File: src/rtl/fifo_wr_arbiter.sv
// Two-producer write arbiter in front of a FIFO with bounded bursts and a registered write port.
// Optional per-producer/overflow statistics counters are built when FIFO_ARB_STATS_EN is defined.
module fifo_wr_arbiter #(
    parameter int unsigned FIFO_WIDTH = 16,
    parameter int unsigned MAX_BURST  = 4
) (
    input  logic                  clk,
    input  logic                  rst_n,
    input  logic                  req_a,
    input  logic                  req_b,
    input  logic [FIFO_WIDTH-1:0] data_a,
    input  logic [FIFO_WIDTH-1:0] data_b,
    output logic                  accept_a,
    output logic                  accept_b,
    input  logic                  full,
    input  logic                  almostfull,
    input  logic                  overflow,
    output logic                  wr_en,
    output logic [FIFO_WIDTH-1:0] data_in,
    output logic [15:0]           wr_cnt_a,
    output logic [15:0]           wr_cnt_b,
    output logic [7:0]            ovf_cnt,
    output logic [1:0]            gnt_state
);

    typedef enum logic [1:0] {
        IDLE  = 2'd0,
        GNT_A = 2'd1,
        GNT_B = 2'd2
    } state_e;

    typedef enum logic {
        LAST_A = 1'b0,
        LAST_B = 1'b1
    } last_e;

    localparam logic [3:0] BURST_TOP = 4'(MAX_BURST - 1);

    state_e                  state_q, state_d;
    last_e                   last_q, last_d;
    logic [3:0]              burst_cnt_q, burst_cnt_d;
    logic                    wr_en_q, wr_en_d;
    logic [FIFO_WIDTH-1:0]   data_in_q, data_in_d;
    logic                    blocked;

    // almostfull only blocks when a write is already in flight to the FIFO
    assign blocked  = full | (almostfull & wr_en_q);
    assign accept_a = rst_n & (state_q == GNT_A) & req_a & ~blocked;
    assign accept_b = rst_n & (state_q == GNT_B) & req_b & ~blocked;

    always_comb begin
        state_d     = state_q;
        last_d      = last_q;
        burst_cnt_d = burst_cnt_q;
        case (state_q)
            IDLE: begin
                if (req_a && (!req_b || last_q == LAST_B)) state_d = GNT_A;
                else if (req_b)                             state_d = GNT_B;
            end
            GNT_A: begin
                if (!req_a)                                          state_d = req_b ? GNT_B : IDLE;
                else if (accept_a && burst_cnt_q == BURST_TOP && req_b) state_d = GNT_B;
            end
            GNT_B: begin
                if (!req_b)                                          state_d = req_a ? GNT_A : IDLE;
                else if (accept_b && burst_cnt_q == BURST_TOP && req_a) state_d = GNT_A;
            end
            default: state_d = IDLE;
        endcase

        if (state_d != state_q) begin
            burst_cnt_d = '0;
            if (state_d == GNT_A) last_d = LAST_A;
            if (state_d == GNT_B) last_d = LAST_B;
        end else if ((accept_a || accept_b) && burst_cnt_q != BURST_TOP) begin
            burst_cnt_d = burst_cnt_q + 4'd1;
        end
    end

    always_comb begin
        wr_en_d   = accept_a | accept_b;
        data_in_d = data_in_q;
        if (accept_a)      data_in_d = data_a;
        else if (accept_b) data_in_d = data_b;
    end

    always_ff @(posedge clk or negedge rst_n) begin
        if (!rst_n) begin
            state_q     <= IDLE;
            last_q      <= LAST_B;
            burst_cnt_q <= '0;
            wr_en_q     <= 1'b0;
            data_in_q   <= '0;
        end else begin
            state_q     <= state_d;
            last_q      <= last_d;
            burst_cnt_q <= burst_cnt_d;
            wr_en_q     <= wr_en_d;
            data_in_q   <= data_in_d;
        end
    end

    assign wr_en     = wr_en_q;
    assign data_in   = data_in_q;
    assign gnt_state = state_q;

`ifdef FIFO_ARB_STATS_EN
    logic [15:0] wr_cnt_a_q, wr_cnt_a_d;
    logic [15:0] wr_cnt_b_q, wr_cnt_b_d;
    logic [7:0]  ovf_cnt_q, ovf_cnt_d;

    always_comb begin
        wr_cnt_a_d = wr_cnt_a_q;
        wr_cnt_b_d = wr_cnt_b_q;
        ovf_cnt_d  = ovf_cnt_q;
        if (accept_a && wr_cnt_a_q != '1) wr_cnt_a_d = wr_cnt_a_q + 16'd1;
        if (accept_b && wr_cnt_b_q != '1) wr_cnt_b_d = wr_cnt_b_q + 16'd1;
        if (overflow && ovf_cnt_q != '1)  ovf_cnt_d  = ovf_cnt_q + 8'd1;
    end

    always_ff @(posedge clk or negedge rst_n) begin
        if (!rst_n) begin
            wr_cnt_a_q <= '0;
            wr_cnt_b_q <= '0;
            ovf_cnt_q  <= '0;
        end else begin
            wr_cnt_a_q <= wr_cnt_a_d;
            wr_cnt_b_q <= wr_cnt_b_d;
            ovf_cnt_q  <= ovf_cnt_d;
        end
    end

    assign wr_cnt_a = wr_cnt_a_q;
    assign wr_cnt_b = wr_cnt_b_q;
    assign ovf_cnt  = ovf_cnt_q;
`else
    logic stats_unused;
    assign stats_unused = overflow;
    assign wr_cnt_a     = '0;
    assign wr_cnt_b     = '0;
    assign ovf_cnt      = '0;
`endif

endmodule

File: config.mk
export PLATFORM = ihp-sg13g2
export DESIGN_NAME = fifo_wr_arbiter
export DESIGN_NICKNAME = d
export VERILOG_FILES = /design/src/rtl/fifo_wr_arbiter.sv
export SDC_FILE = /design/constraint.sdc
export NUM_CORES = 1
export LEC_CHECK = 0
export BUFFER_PORTS_ARGS = -buffer_cell sg13g2_buf_2
export CORE_MARGIN = 25
export CORE_UTILIZATION = 30
export DETAILED_ROUTE_END_ITERATION = 10
export GPL_TIMING_DRIVEN = 1
export HOLD_SLACK_MARGIN = 0.05
export PLACE_DENSITY_LB_ADDON = 0.15
export SETUP_SLACK_MARGIN = 0.5
export SYNTH_ARGS = -nofsm -noshare
export SYNTH_HDL_FRONTEND = slang
export SYNTH_SLANG_ARGS = --single-unit
File: constraint.sdc
create_clock -name clk -period 1.1 [get_ports clk]
set_input_delay 0.11 -clock clk [delete_from_list [all_inputs] [get_ports clk]]
set_output_delay 0.11 -clock clk [all_outputs]
set_load 0.02 [all_outputs]
Word level (Yosys, flattened, before mapping). Index checks and enable logic that the tools add are counted.

Bits in read-only memories: 0. Latch bits: 0. Flip-flop bits (word level): 24. Memory bits (writable): 0. Word-level logic and storage cells: 52. Bits of input ports: 39. Memories kept: 0.

Equality and inequality tests: 7. $lt $le $gt $ge: 0. Mux-type cells: 15. Div/mod/pow operators: 0. Reduce and logical (&&, ||, !) cells: 14. Multipliers: 0. $add $sub $neg: 1. Shifts and indexed selects: 0. Bitwise operators: 10.

Operator list (count): $mux W16 (2); $mux W2 (7); $mux W4 (2); $and A1 B1 Y1 (7); $logic_and A1 B1 Y1 (6); $pmux W2 S3 (1); $reduce_bool A2 Y1 (3); $add A4 B1 Y4 const B (1); $eq A2 B1 Y1 const B (2); $eq A2 B2 Y1 const B (2); $eq A4 B2 Y1 const B (1); $ne A4 B2 Y1 const B (1); $mux W1 (3); $logic_not A2 Y1 (1); $logic_or A1 B1 Y1 (2); $ne A2 B2 Y1 (1); $or A1 B1 Y1 (2); $reduce_and A2 Y1 (1); $logic_not A1 Y1 (1); $not A1 Y1 (1).

Logic depth before layout (Yosys ltp). Gate-level depths: netlist of the first run.

Depth in word-level cells: 12. Gate-level depth with buffers: 7. Depth with buffers taken out: 4.

Worst setup path after synthesis of the first run. No wires, ideal clock.

Path kind: register -> register. Start: register state_q[0] (netlist: gnt_state[0]). End: register data_in_q[10] (netlist: data_in[10]). Path buffers: 3. Data arrival time: 1.029 ns. Slack: -0.051 ns. Stages on the path, launching flop included: 8. Cells stage by stage: dfrbpq_1 -> buf_8 -> nand3b_1 -> nor3_2 -> buf_8 -> buf_16 -> mux2_1 -> mux2_1.

Cells in the longest elaborated chain, start to end: 5.

Ends and longest elaborated chain: start: declaration (RTL line 39) `state_e state_q, state_d;`; start signal: assignment (RTL line 95) `state_q <= state_d;`; $eq A2 B2 Y1 (RTL line 49) `assign accept_b = rst_n & (state_q == GNT_B) & req_b & ~blocked;`; $and A1 B1 Y1 (3 in series) (RTL line 49); net accept_b (RTL line 14) `output logic accept_b,`; $reduce_bool A2 Y1 (no line); end signal: assignment (RTL line 99) `data_in_q <= data_in_d;`; end: declaration (RTL line 43) `logic [FIFO_WIDTH-1:0] data_in_q, data_in_d;`.

The timed path passes the listed nets, and every way through them passes these cells. A chain may end at the register's enable or synchronous reset.

Worst setup path after layout of the first run.
Start: register state_q[0] (netlist: gnt_state[0]). End: register data_in_q[3] (netlist: data_in[3]).

Cells in the longest elaborated chain, start to end: 5.

Ends and longest elaborated chain (RTL line): $eq A2 B1 Y1 / $eq A2 B2 Y1 (equally long branches) (48, 49); $and A1 B1 Y1, on equally long branches (3 in series) (48, 49); $mux W16 / $reduce_bool A2 Y1 (equally long branches).

Several ways; a longest one is shown, not always the timed one.

==> out/metrics.csv, run 1 <==
stage,metric,value,unit
run_status,status,finished clean,
yosys,yosys.area.top_type,dfrbpq_1,
power,p_per_area,830,nW/um^2
placement,io_buffers,58,
clocking,ctsRootBufferMaster,buf_4,
timing,skew,0.00351,ns
grt,grt_pass1_vias,1394,
timing,setup_viol,0,
floorplan,initial_utilization,0.309,
yosys,syn_inst,161,
timing,worst_pin_slew,0.185,ns
cells_and_area,layout-drive-gt1-share,0.459,
yosys,synth_area_leaders,"dfrbpq_1, mux2_1, buf_1",
detailed_routing,metal4_wirelength,0,um
floorplan,chipHeight,147,um
timing,hold_viol_final,0,
yosys,synth-seq-cells,24,
grt,grt_overflow_total,0,
hold_path,hold_path_class,in -> reg,
critical_path,cp_max_fo,7,
timing,fin_setup_tns,0,ns
grt,use_metal2,0.0946,
placement,place_hpwl,5860,um
clocking,clock-sinks,24,
detailed_routing,routed_wl,7110,um
detailed_routing,viasPerCell,4.78,
detailed_routing,wl_metal3,3710,um
timing,slew_headroom,0.926,
clocking,insertion_delay,0.19,ns
grt,grt_util_all_layers,0.0443,
critical_path,worst_ep_required_time,1.18,ns
clocking,clkSlewWorstSetupHoldPaths,0.05,ns
cells_and_area,fin_area,4080,um^2
detailed_routing,vias,1220,
job,max_cap_viol_count,0,
clocking,cts_tree,built,
floorplan,die-area,21600,um^2
clocking,htreeDepth,2,
clocking,numCtsBuffers,5,
cells_and_area,nNetsFinal,293,
detailed_routing,wirelength_metal2,3410,um
clocking,clockBufferDepth,2,
grt,top_usage_layer,Metal2,
placement,placed_area,3390,um^2
placement,gp_congestion,0.561,
timing,maxSlewViolCount,0,
floorplan,ioPinCount,100,
yosys,avgSynthCellArea,17.5,um^2
grt,grt_pass1_wl,10100,um
critical_path,critPathCaptureType,register,
yosys,syn_area,2820,um^2
grt,grt_max_degree,9,
detailed_routing,drc,0,
yosys,synth_top_area_frac,0.417,
timing,post-route-min-period,1.05,ns
yosys,yosysSeqAreaShare,0.417,
floorplan,fp.dieW,147,um
detailed_routing,drtIter0Drc,47,
timing,period_share,0.956,
cells_and_area,fin_cells,255,
critical_path,criticalPathCategory,reg -> reg,
detailed_routing,ant_nets,0,
cells_and_area,post-route-util,0.447,
placement,dp_cells,230,
power,ir_worst_vdd,0.00446,V
yosys,synth.distinct_cells,32,
grt,use_metal4,0,
grt,use_metal3,0.0834,
floorplan,core_region_area,9120,um^2
timing,drv_fanout,0,
floorplan,nWellTaps,0,
power,leakagePower,0.346,uW
floorplan,rows,25,
critical_path,arrival,1.13,ns
detailed_routing,wl_per_cell,27.9,um
cells_and_area,diodes,0,
yosys,yosysWarnings,1,
grt,antenna_found_initial,0,
timing,rsz0062_at_grt,yes,
detailed_routing,dr.pass1.iters,3,
timing,fmax,0.951,GHz
critical_path,cp-start-kind,register,
cells_and_area,areaGrowthSynthToFinish,44.6,%
timing repair:
action,CTS,global route
endpoints found under the setup margin,52,52
pin swaps,3,7
hold buffers,0,0
setup buffers,3,14
resized for setup,48,10
report_power, final:
part	internal, uW	switching (uW)
Sequential	1590	134
Combinational	819	459
Clock	198	191
Total	2600	784
registers in the layout, summed over array words and instances, names as in the netlist:
name,count
last_q,1
wr_en,1
data_in,16
burst_cnt_q,4
gnt_state,2
critical path, cell delays in order (launching register included):
cell and delay (ns):
dfrbpq_2 0.19, nand3b_1 0.14, nor3_2 0.11, buf_2 0.11, buf_8 0.09, mux2_2 0.18, mux2_1 0.12
logic make-up (layout without fill, tap and decap cells):
group	count (synthesis)	after routing	share of synthesized area
buffers and inverters	52	107	0.164
muxes	35	35	0.231
DFF	24	24	0.417
and+or+nand+nor	35	35	0.128
other	1	40	0.00257
AOI/OAI and AO/OA	13	13	0.0527
xor gates and xnor gates	1	1	0.00514
metrics by stage:
step | hold slack (ns) | setup slack, ns | total power, uW
after floorplan | 0.193 | -0.0334 | 2260
after global placement | 0.298 | -0.00577 | 2570
after detailed placement | 0.300 | -0.0113 | 2570
after CTS | 0.0912 | -0.0153 | 3320
after global routing | 0.0872 | -0.0358 | 3560
final | 0.103 | 0.0482 | 3390
synthesized netlist by cell type:
library cell and count:
a21o_1 2, a21oi_1 1, a221oi_1 4, a22oi_1 1, and2_1 3, and3_1 2
and4_1 1, buf_1 40, buf_16 1, buf_2 1, buf_4 1, buf_8 3
dfrbpq_1 24, inv_1 6, mux2_1 26, mux2_2 9, nand2_1 4, nand2b_1 2
nand2b_2 1, nand3_1 3, nand3b_1 3, nor2_1 5, nor3_1 4, nor3_2 1
nor4_1 1, nor4_2 1, o21ai_1 5, or2_1 1, or2_2 1, or3_1 2
tielo 1, xnor2_1 1
cell usage in the layout (no fill, tap or decap), drive strengths merged:
cell    netlist  final
buf          46    101
tielo         1     40
mux2         35     35
dfrbpq       24     24
inv           6      6
o21ai         5      5
nor2          5      5
nor3          5      5
a221oi        4      4
nand2         4      4
nand3b        3      3
nand3         3      3
and2          3      3
nand2b        3      3
a21o          2      2
and3          2      2
or3           2      2
or2           2      2
nor4          2      2
and4          1      1
xnor2         1      1
a21oi         1      1
a22oi         1      1
final timing paths:
path,from,end,slack [ns],cells after the start
min reg2reg,last_q$_DFFE_PN1P_,last_q$_DFFE_PN1P_,0.36,2
max,gnt_state[0]$_DFF_PN0_,data_in[3]$_DFFE_PN0P_,0.05,6
min,data_a[9],data_in[9]$_DFFE_PN0P_,0.10,2
max reg2reg,gnt_state[0]$_DFF_PN0_,data_in[3]$_DFFE_PN0P_,0.05,6
max in group asynchronous,rst_n,data_in[3]$_DFFE_PN0P_,0.56,4
min in group asynchronous,rst_n,gnt_state[1]$_DFF_PN0_,0.23,2
layer usage:
layer | up-vias | share of wire
Metal5 | - | 0
Metal4 | 0 | 0
Metal3 | 0 | 0.52
Metal2 | 535 | 0.48
Metal1 | 685 | -
layout make-up:
type                            instances  area (um^2)
Multi-Input combinational cell         84         1200
Inverter                                6         32.7
Sequential cell                        24         1200
Timing Repair Buffer                   93         1260
Clock buffer                            8         94.3
Tie cell                               40          290
Fill cell                             559         5040
No activity file was read; power rests on OpenSTA's default activity.
==> run 2: changes to the inputs <==
--- a/config.mk
+++ b/config.mk
@@ -11,7 +11,6 @@
 export DETAILED_ROUTE_END_ITERATION = 10
 export GPL_TIMING_DRIVEN = 1
 export HOLD_SLACK_MARGIN = 0.05
-export PLACE_DENSITY_LB_ADDON = 0.15
 export SETUP_SLACK_MARGIN = 0.5
 export SYNTH_ARGS = -nofsm -noshare
 export SYNTH_HDL_FRONTEND = slang
==> run 2 against run 1 <==
The flow now finishes with violations (negative setup slack). Final cell count is 0.39% higher. Sequential power about the same. Utilization is 0.44 points lower. Maximum frequency is 4.5% lower. Design area is 0.98% lower. Clock skew barely moved. Non-clock buffer count increased by 1. Routed wire length fell by 0.70%. Global-route usage fell by 0.097 points. Highest routed layer is now Metal4.
==> out/metrics.csv, run 2 (synthesis gave the netlist of run 1 again) <==
stage,metric,value,unit
run_status,status,finished with violations,
run_status,violations,negative setup slack,
floorplan,fp.dieW,147,um
hold_path,hold_path_class,in -> reg,
timing,fin_setup_tns,-0.000860,ns
timing,holdWs,0.107,ns
timing,setup_slack,-0.000860,ns
timing,post-route-min-period,1.10,ns
power,design_power_total,3400,uW
cells_and_area,layout-drive-gt1-share,0.469,
detailed_routing,wl_metal3,3470,um
critical_path,crit_chain,"nand3b_1, nor3_2, buf_8, buf_1, mux2_2, mux2_1",
detailed_routing,wl_per_cell,27.6,um
grt,grt_pass1_wl,10100,um
critical_path,criticalPathCategory,reg -> reg,
clocking,htreeDepth,2,
grt,grt_pass1_vias,1334,
detailed_routing,metal4_wirelength,9,um
timing,rsz0062_at_grt,yes,
power,p_seq_frac,0.506,
timing,hold_viol_final,0,
floorplan,chipHeight,147,um
detailed_routing,viasPerCell,4.84,
critical_path,worst_ep_required_time,1.18,ns
power,clkPwrFrac,0.115,
cells_and_area,nNetsFinal,294,
floorplan,rows,25,
critical_path,cp-start-kind,register,
cells_and_area,areaGrowthSynthToFinish,43.2,%
critical_path,cp_slowest_cell,dfrbpq_2,
placement,place_hpwl,5680,um
clocking,ctsRootBufferMaster,buf_4,
floorplan,ioPinCount,100,
power,p_per_area,841,nW/um^2
grt,grt_max_degree,9,
detailed_routing,routed_wl,7060,um
timing,period_share,1.00,
timing,fmax,0.908,GHz
clocking,holdBufCountCts,0,
grt,grt_util_all_layers,0.0433,
power,p_int,2600,uW
clocking,numCtsBuffers,5,
placement,gp_congestion,0.554,
cells_and_area,largest_register_ffs,16,
job,max_cap_viol_count,0,
clocking,cts_tree,built,
power,leakagePower,0.351,uW
timing,maxSlewViolCount,0,
placement,io_buffers,58,
detailed_routing,ant_nets,0,
grt,antenna_found_initial,0,
floorplan,core_region_area,9120,um^2
clocking,clock-sinks,24,
power,p_sw,792,uW
clocking,insertion_delay,0.19,ns
cells_and_area,most-common-layout-cells,"buf_2, tielo, mux2_1, buf_8, buf_1",
clocking,clkSlewWorstSetupHoldPaths,0.05,ns
grt,grt_overflow_total,0,
critical_path,path_buf_inv,2,
detailed_routing,vias,1240,
timing,skew,0.00385,ns
cells_and_area,diodes,0,
detailed_routing,route.top_layer_used,Metal4,
cells_and_area,post-route-util,0.443,
critical_path,slowest_delay,0.19,ns
detailed_routing,drc,0,
detailed_routing,wirelength_metal2,3580,um
timing,worst_pin_slew,0.234,ns
timing,setup_viol,1,
power,switching_share,0.233,
critical_path,arrival,1.18,ns
floorplan,nWellTaps,0,
power,power_frac_comb,0.379,
floorplan,die-area,21600,um^2
critical_path,critPathCaptureType,register,
power,ir_worst_vdd,0.00642,V
placement,placed_area,3410,um^2
timing,drv_fanout,0,
detailed_routing,dr.pass1.iters,4,
floorplan,initial_utilization,0.309,
timing,slew_headroom,0.907,
clocking,clockBufferDepth,2,
detailed_routing,drtIter0Drc,37,
critical_path,critical_path.top_delay_family,simple AND/OR/NAND/NOR gates,
cells_and_area,final_common_cell,buf_2,
critical_path,cp_max_fo,7,
cells_and_area,fin_area,4040,um^2
-- run 2: changes by cell type in the layout (fill, tap and decap cells not counted), sizes merged --
cell / delta
buf: +1
-- run 2: power by group through the flow --
stage | clock [uW] | combinational, uW | sequential, uW
finish | 392 | 1290 | 1720
global route | 431 | 1370 | 1740
CTS | 401 | 1190 | 1700
detailed placement | 0 | 926 | 1640
global placement | 0 | 928 | 1640
floorplan | 0 | 477 | 1790
-- run 2: layout make-up --
| type | count | area, um^2 |
|---|---|---|
| Fill cell | 541 | 5080 |
| Tie cell | 40 | 290 |
| Clock buffer | 8 | 94.3 |
| Timing Repair Buffer | 94 | 1200 |
| Sequential cell | 24 | 1210 |
| Inverter | 6 | 32.7 |
| Multi-Input combinational cell | 84 | 1210 |
-- run 2: worst paths after layout --
kind                                           end              startpoint  slack, ns  cells past startpoint
max                        data_in[12]$_DFFE_PN0P_  gnt_state[0]$_DFF_PN0_    -0.0009                      6
min                        data_in[10]$_DFFE_PN0P_              data_a[10]       0.11                      2
max reg2reg                data_in[12]$_DFFE_PN0P_  gnt_state[0]$_DFF_PN0_    -0.0009                      6
min reg2reg                     last_q$_DFFE_PN1P_      last_q$_DFFE_PN1P_       0.37                      2
max in group asynchronous  data_in[11]$_DFFE_PN0P_                   rst_n       0.54                      4
min in group asynchronous   data_in[4]$_DFFE_PN0P_                   rst_n       0.23                      2
-- run 2: worst reg2reg max path, delay by kind of cell (launching register included) --
| kind | cells | stage delay, ns |
|---|---|---|
| buffers and inverters | 2 | 0.21 |
| muxes | 2 | 0.29 |
| DFF | 1 | 0.19 |
| and+or+nand+nor | 2 | 0.30 |
-- run 2: timing repair --
action | in CTS | in global routing
pin swaps | 4 | 11
gates resized for setup | 37 | 20
setup buffers | 8 | 9
setup endpoints to repair | 57 | 52
-- run 2: per-stage QoR --
| step | cells | worst slack (ns) |
|---|---|---|
| after floorplan | 200 | -0.0334 |
| after global placement | 231 | 0.0189 |
| after detailed placement | 231 | 0.0150 |
| after CTS | 247 | 0.00219 |
| after global routing | 256 | -0.0762 |
| final | 256 | -0.000860 |
-- run 2: metal layers --
metal | track usage | vias to the layer above
Metal4 | 0 | 0
Metal3 | 0.0756 | 4
Metal5 | 0 | -
Metal2 | 0.100 | 551
Metal1 | - | 685
==> run 3: changes to the inputs <==
--- a/config.mk
+++ b/config.mk
@@ -6,11 +6,14 @@
 export NUM_CORES = 1
 export LEC_CHECK = 0
 export BUFFER_PORTS_ARGS = -buffer_cell sg13g2_buf_2
+export CELL_PAD_IN_SITES_DETAIL_PLACEMENT = 0
+export CELL_PAD_IN_SITES_GLOBAL_PLACEMENT = 1
 export CORE_MARGIN = 25
 export CORE_UTILIZATION = 30
 export DETAILED_ROUTE_END_ITERATION = 10
 export GPL_TIMING_DRIVEN = 1
 export HOLD_SLACK_MARGIN = 0.05
+export PLACE_DENSITY_LB_ADDON = 0.1
 export SETUP_SLACK_MARGIN = 0.5
 export SYNTH_ARGS = -nofsm -noshare
 export SYNTH_HDL_FRONTEND = slang
==> run 3 against run 2 <==
The run now ends clean. Clock-buffer cell count unchanged. Final cell count is 2.7% lower. Worst hold slack lost 0.0038 ns. Register-to-register slack gained 0.02 ns. Non-clock buffer count decreased by 7. Global-route usage up 0.48 points. Clock power is 1% higher. Sequential share of layout area is 0.16 points lower. Combinational power up 3%. Die area stayed put. Critical path depth decreased by 1. Critical path type unchanged.
==> out/metrics.csv, run 3 (synthesis gave the netlist of run 1 again) <==
stage,metric,value,unit
run_status,status,finished clean,
cells_and_area,diodes,0,
placement,pre_cts_ws,-0.0302,ns
detailed_routing,ant_nets,0,
floorplan,fp.dieW,147,um
critical_path,criticalPathCategory,reg -> reg,
timing,maxSlewViolCount,0,
timing,setup_viol,0,
grt,grt_max_degree,9,
timing,holdWs,0.103,ns
detailed_routing,metal4_wirelength,38,um
timing,skew,0.00326,ns
detailed_routing,wl_per_cell,30.3,um
timing,fmax,0.921,GHz
floorplan,ioPinCount,100,
clocking,ctsRootBufferMaster,buf_4,
clocking,numCtsBuffers,5,
clocking,htreeDepth,2,
floorplan,initial_utilization,0.309,
timing,period_share,0.987,
power,leakagePower,0.346,uW
timing,slew_headroom,0.902,
critical_path,cp-start-kind,register,
detailed_routing,drc,0,
floorplan,nWellTaps,0,
floorplan,core_region_area,9120,um^2
grt,antenna_found_initial,0,
critical_path,cp_slowest_cell,dfrbpq_2,
timing,setup_slack,0.0143,ns
cells_and_area,seq_area,1220,um^2
timing,drv_fanout,0,
cells_and_area,final_common_cell,buf_2,
critical_path,slowest_delay,0.19,ns
critical_path,crit_chain,"nand3b_1, nor3_2, buf_4, mux2_2, mux2_1",
power,design_power_total,3460,uW
timing,post-route-min-period,1.09,ns
hold_path,hold_path_class,in -> reg,
critical_path,cp_max_fo,8,
cells_and_area,fin_cells,249,
placement,place_hpwl,6320,um
detailed_routing,wirelength_metal2,4060,um
cells_and_area,fillCellCount,568,
timing,worst_pin_slew,0.245,ns
cells_and_area,largest_register_ffs,16,
cells_and_area,nNetsFinal,287,
power,ir_worst_vdd,0.00639,V
clocking,clockBufferDepth,2,
clocking,clkSlewWorstSetupHoldPaths,0.05,ns
detailed_routing,viasPerCell,5.02,
clocking,insertion_delay,0.19,ns
clocking,cts_tree,built,
timing,fin_setup_tns,0,ns
grt,grt_pass1_vias,1436,
critical_path,critPathCaptureType,register,
clocking,clock-sinks,24,
power,p_per_area,849,nW/um^2
cells_and_area,layout-drive-gt1-share,0.490,
placement,dp_cells,230,
job,max_cap_viol_count,0,
grt,grt_util_all_layers,0.0481,
detailed_routing,drtIter0Drc,20,
floorplan,chipHeight,147,um
placement,gp_congestion,0.587,
placement,io_buffers,58,
cells_and_area,multiInputGateArea,1200,um^2
clocking,holdBufCountCts,0,
floorplan,rows,25,
grt,grt_overflow_total,0,
floorplan,die-area,21600,um^2
detailed_routing,wl_metal3,3440,um
detailed_routing,routed_wl,7530,um
timing,rsz0062_at_grt,yes,
critical_path,arrival,1.16,ns
detailed_routing,vias,1249,
detailed_routing,dr.pass1.iters,4,
cells_and_area,most-common-layout-cells,"buf_2, tielo, mux2_1",
grt,grt_pass1_wl,11200,um
timing,hold_viol_final,0,
cells_and_area,areaGrowthSynthToFinish,44.6,%
critical_path,worst_ep_required_time,1.18,ns
-- run 3: area by class of cell --
| cell class | instances | area share |
|---|---|---|
| Timing Repair Buffer | 87 | 0.304 |
| Multi-Input combinational cell | 84 | 0.295 |
| Sequential cell | 24 | 0.298 |
| Inverter | 6 | 0.00801 |
| Tie cell | 40 | 0.0712 |
| Clock buffer | 8 | 0.0231 |
-- run 3: power breakdown --
group | internal, uW | switching, uW
logic | 853 | 480
clock network | 198 | 198
registers | 1590 | 141
-- run 3: metal layers --
metal	global-route usage	share of wire	vias up
Metal1	-	-	672
Metal5	0	0	-
Metal2	0.117	0.54	564
Metal4	0	0.0050	0
Metal3	0.0795	0.46	13
-- run 3: critical path: cells and delay by family (launching register included) --
| family | cells | cell delay, ns |
|---|---|---|
| buffers and inverters | 1 | 0.17 |
| AND/OR/NAND/NOR | 2 | 0.31 |
| multiplexers | 2 | 0.31 |
| flip-flops | 1 | 0.19 |
-- run 3: worst paths after layout --
path	startpoint	endpoint	slack [ns]	cells after the start
worst max-delay path	gnt_state[0]$_DFF_PN0_	data_in[2]$_DFFE_PN0P_	0.01	5
worst min-delay path	data_a[8]	data_in[8]$_DFFE_PN0P_	0.10	2
worst max register to register	gnt_state[0]$_DFF_PN0_	data_in[2]$_DFFE_PN0P_	0.01	5
worst min register to register	burst_cnt_q[0]$_DFFE_PN0P_	burst_cnt_q[0]$_DFFE_PN0P_	0.38	2
max in group asynchronous	rst_n	last_q$_DFFE_PN1P_	0.55	4
min in group asynchronous	rst_n	data_in[3]$_DFFE_PN0P_	0.20	2
-- run 3: per-stage QoR --
| stage | instance area (um^2) | util |
|---|---|---|
| 2_1_floorplan | 3120 | - |
| 3_3_place_gp | 3390 | 0.372 |
| 3_5_place_dp | 3390 | 0.372 |
| 4_1_cts | 4030 | 0.442 |
| 5_1_grt | 4080 | 0.447 |
| 6_report | 4080 | 0.447 |
-- run 3: timing repair --
item	in CTS	in global routing
endpoints found under the setup margin	53	53
pin swaps	7	3
setup buffers	8	3
gates resized for setup	61	6
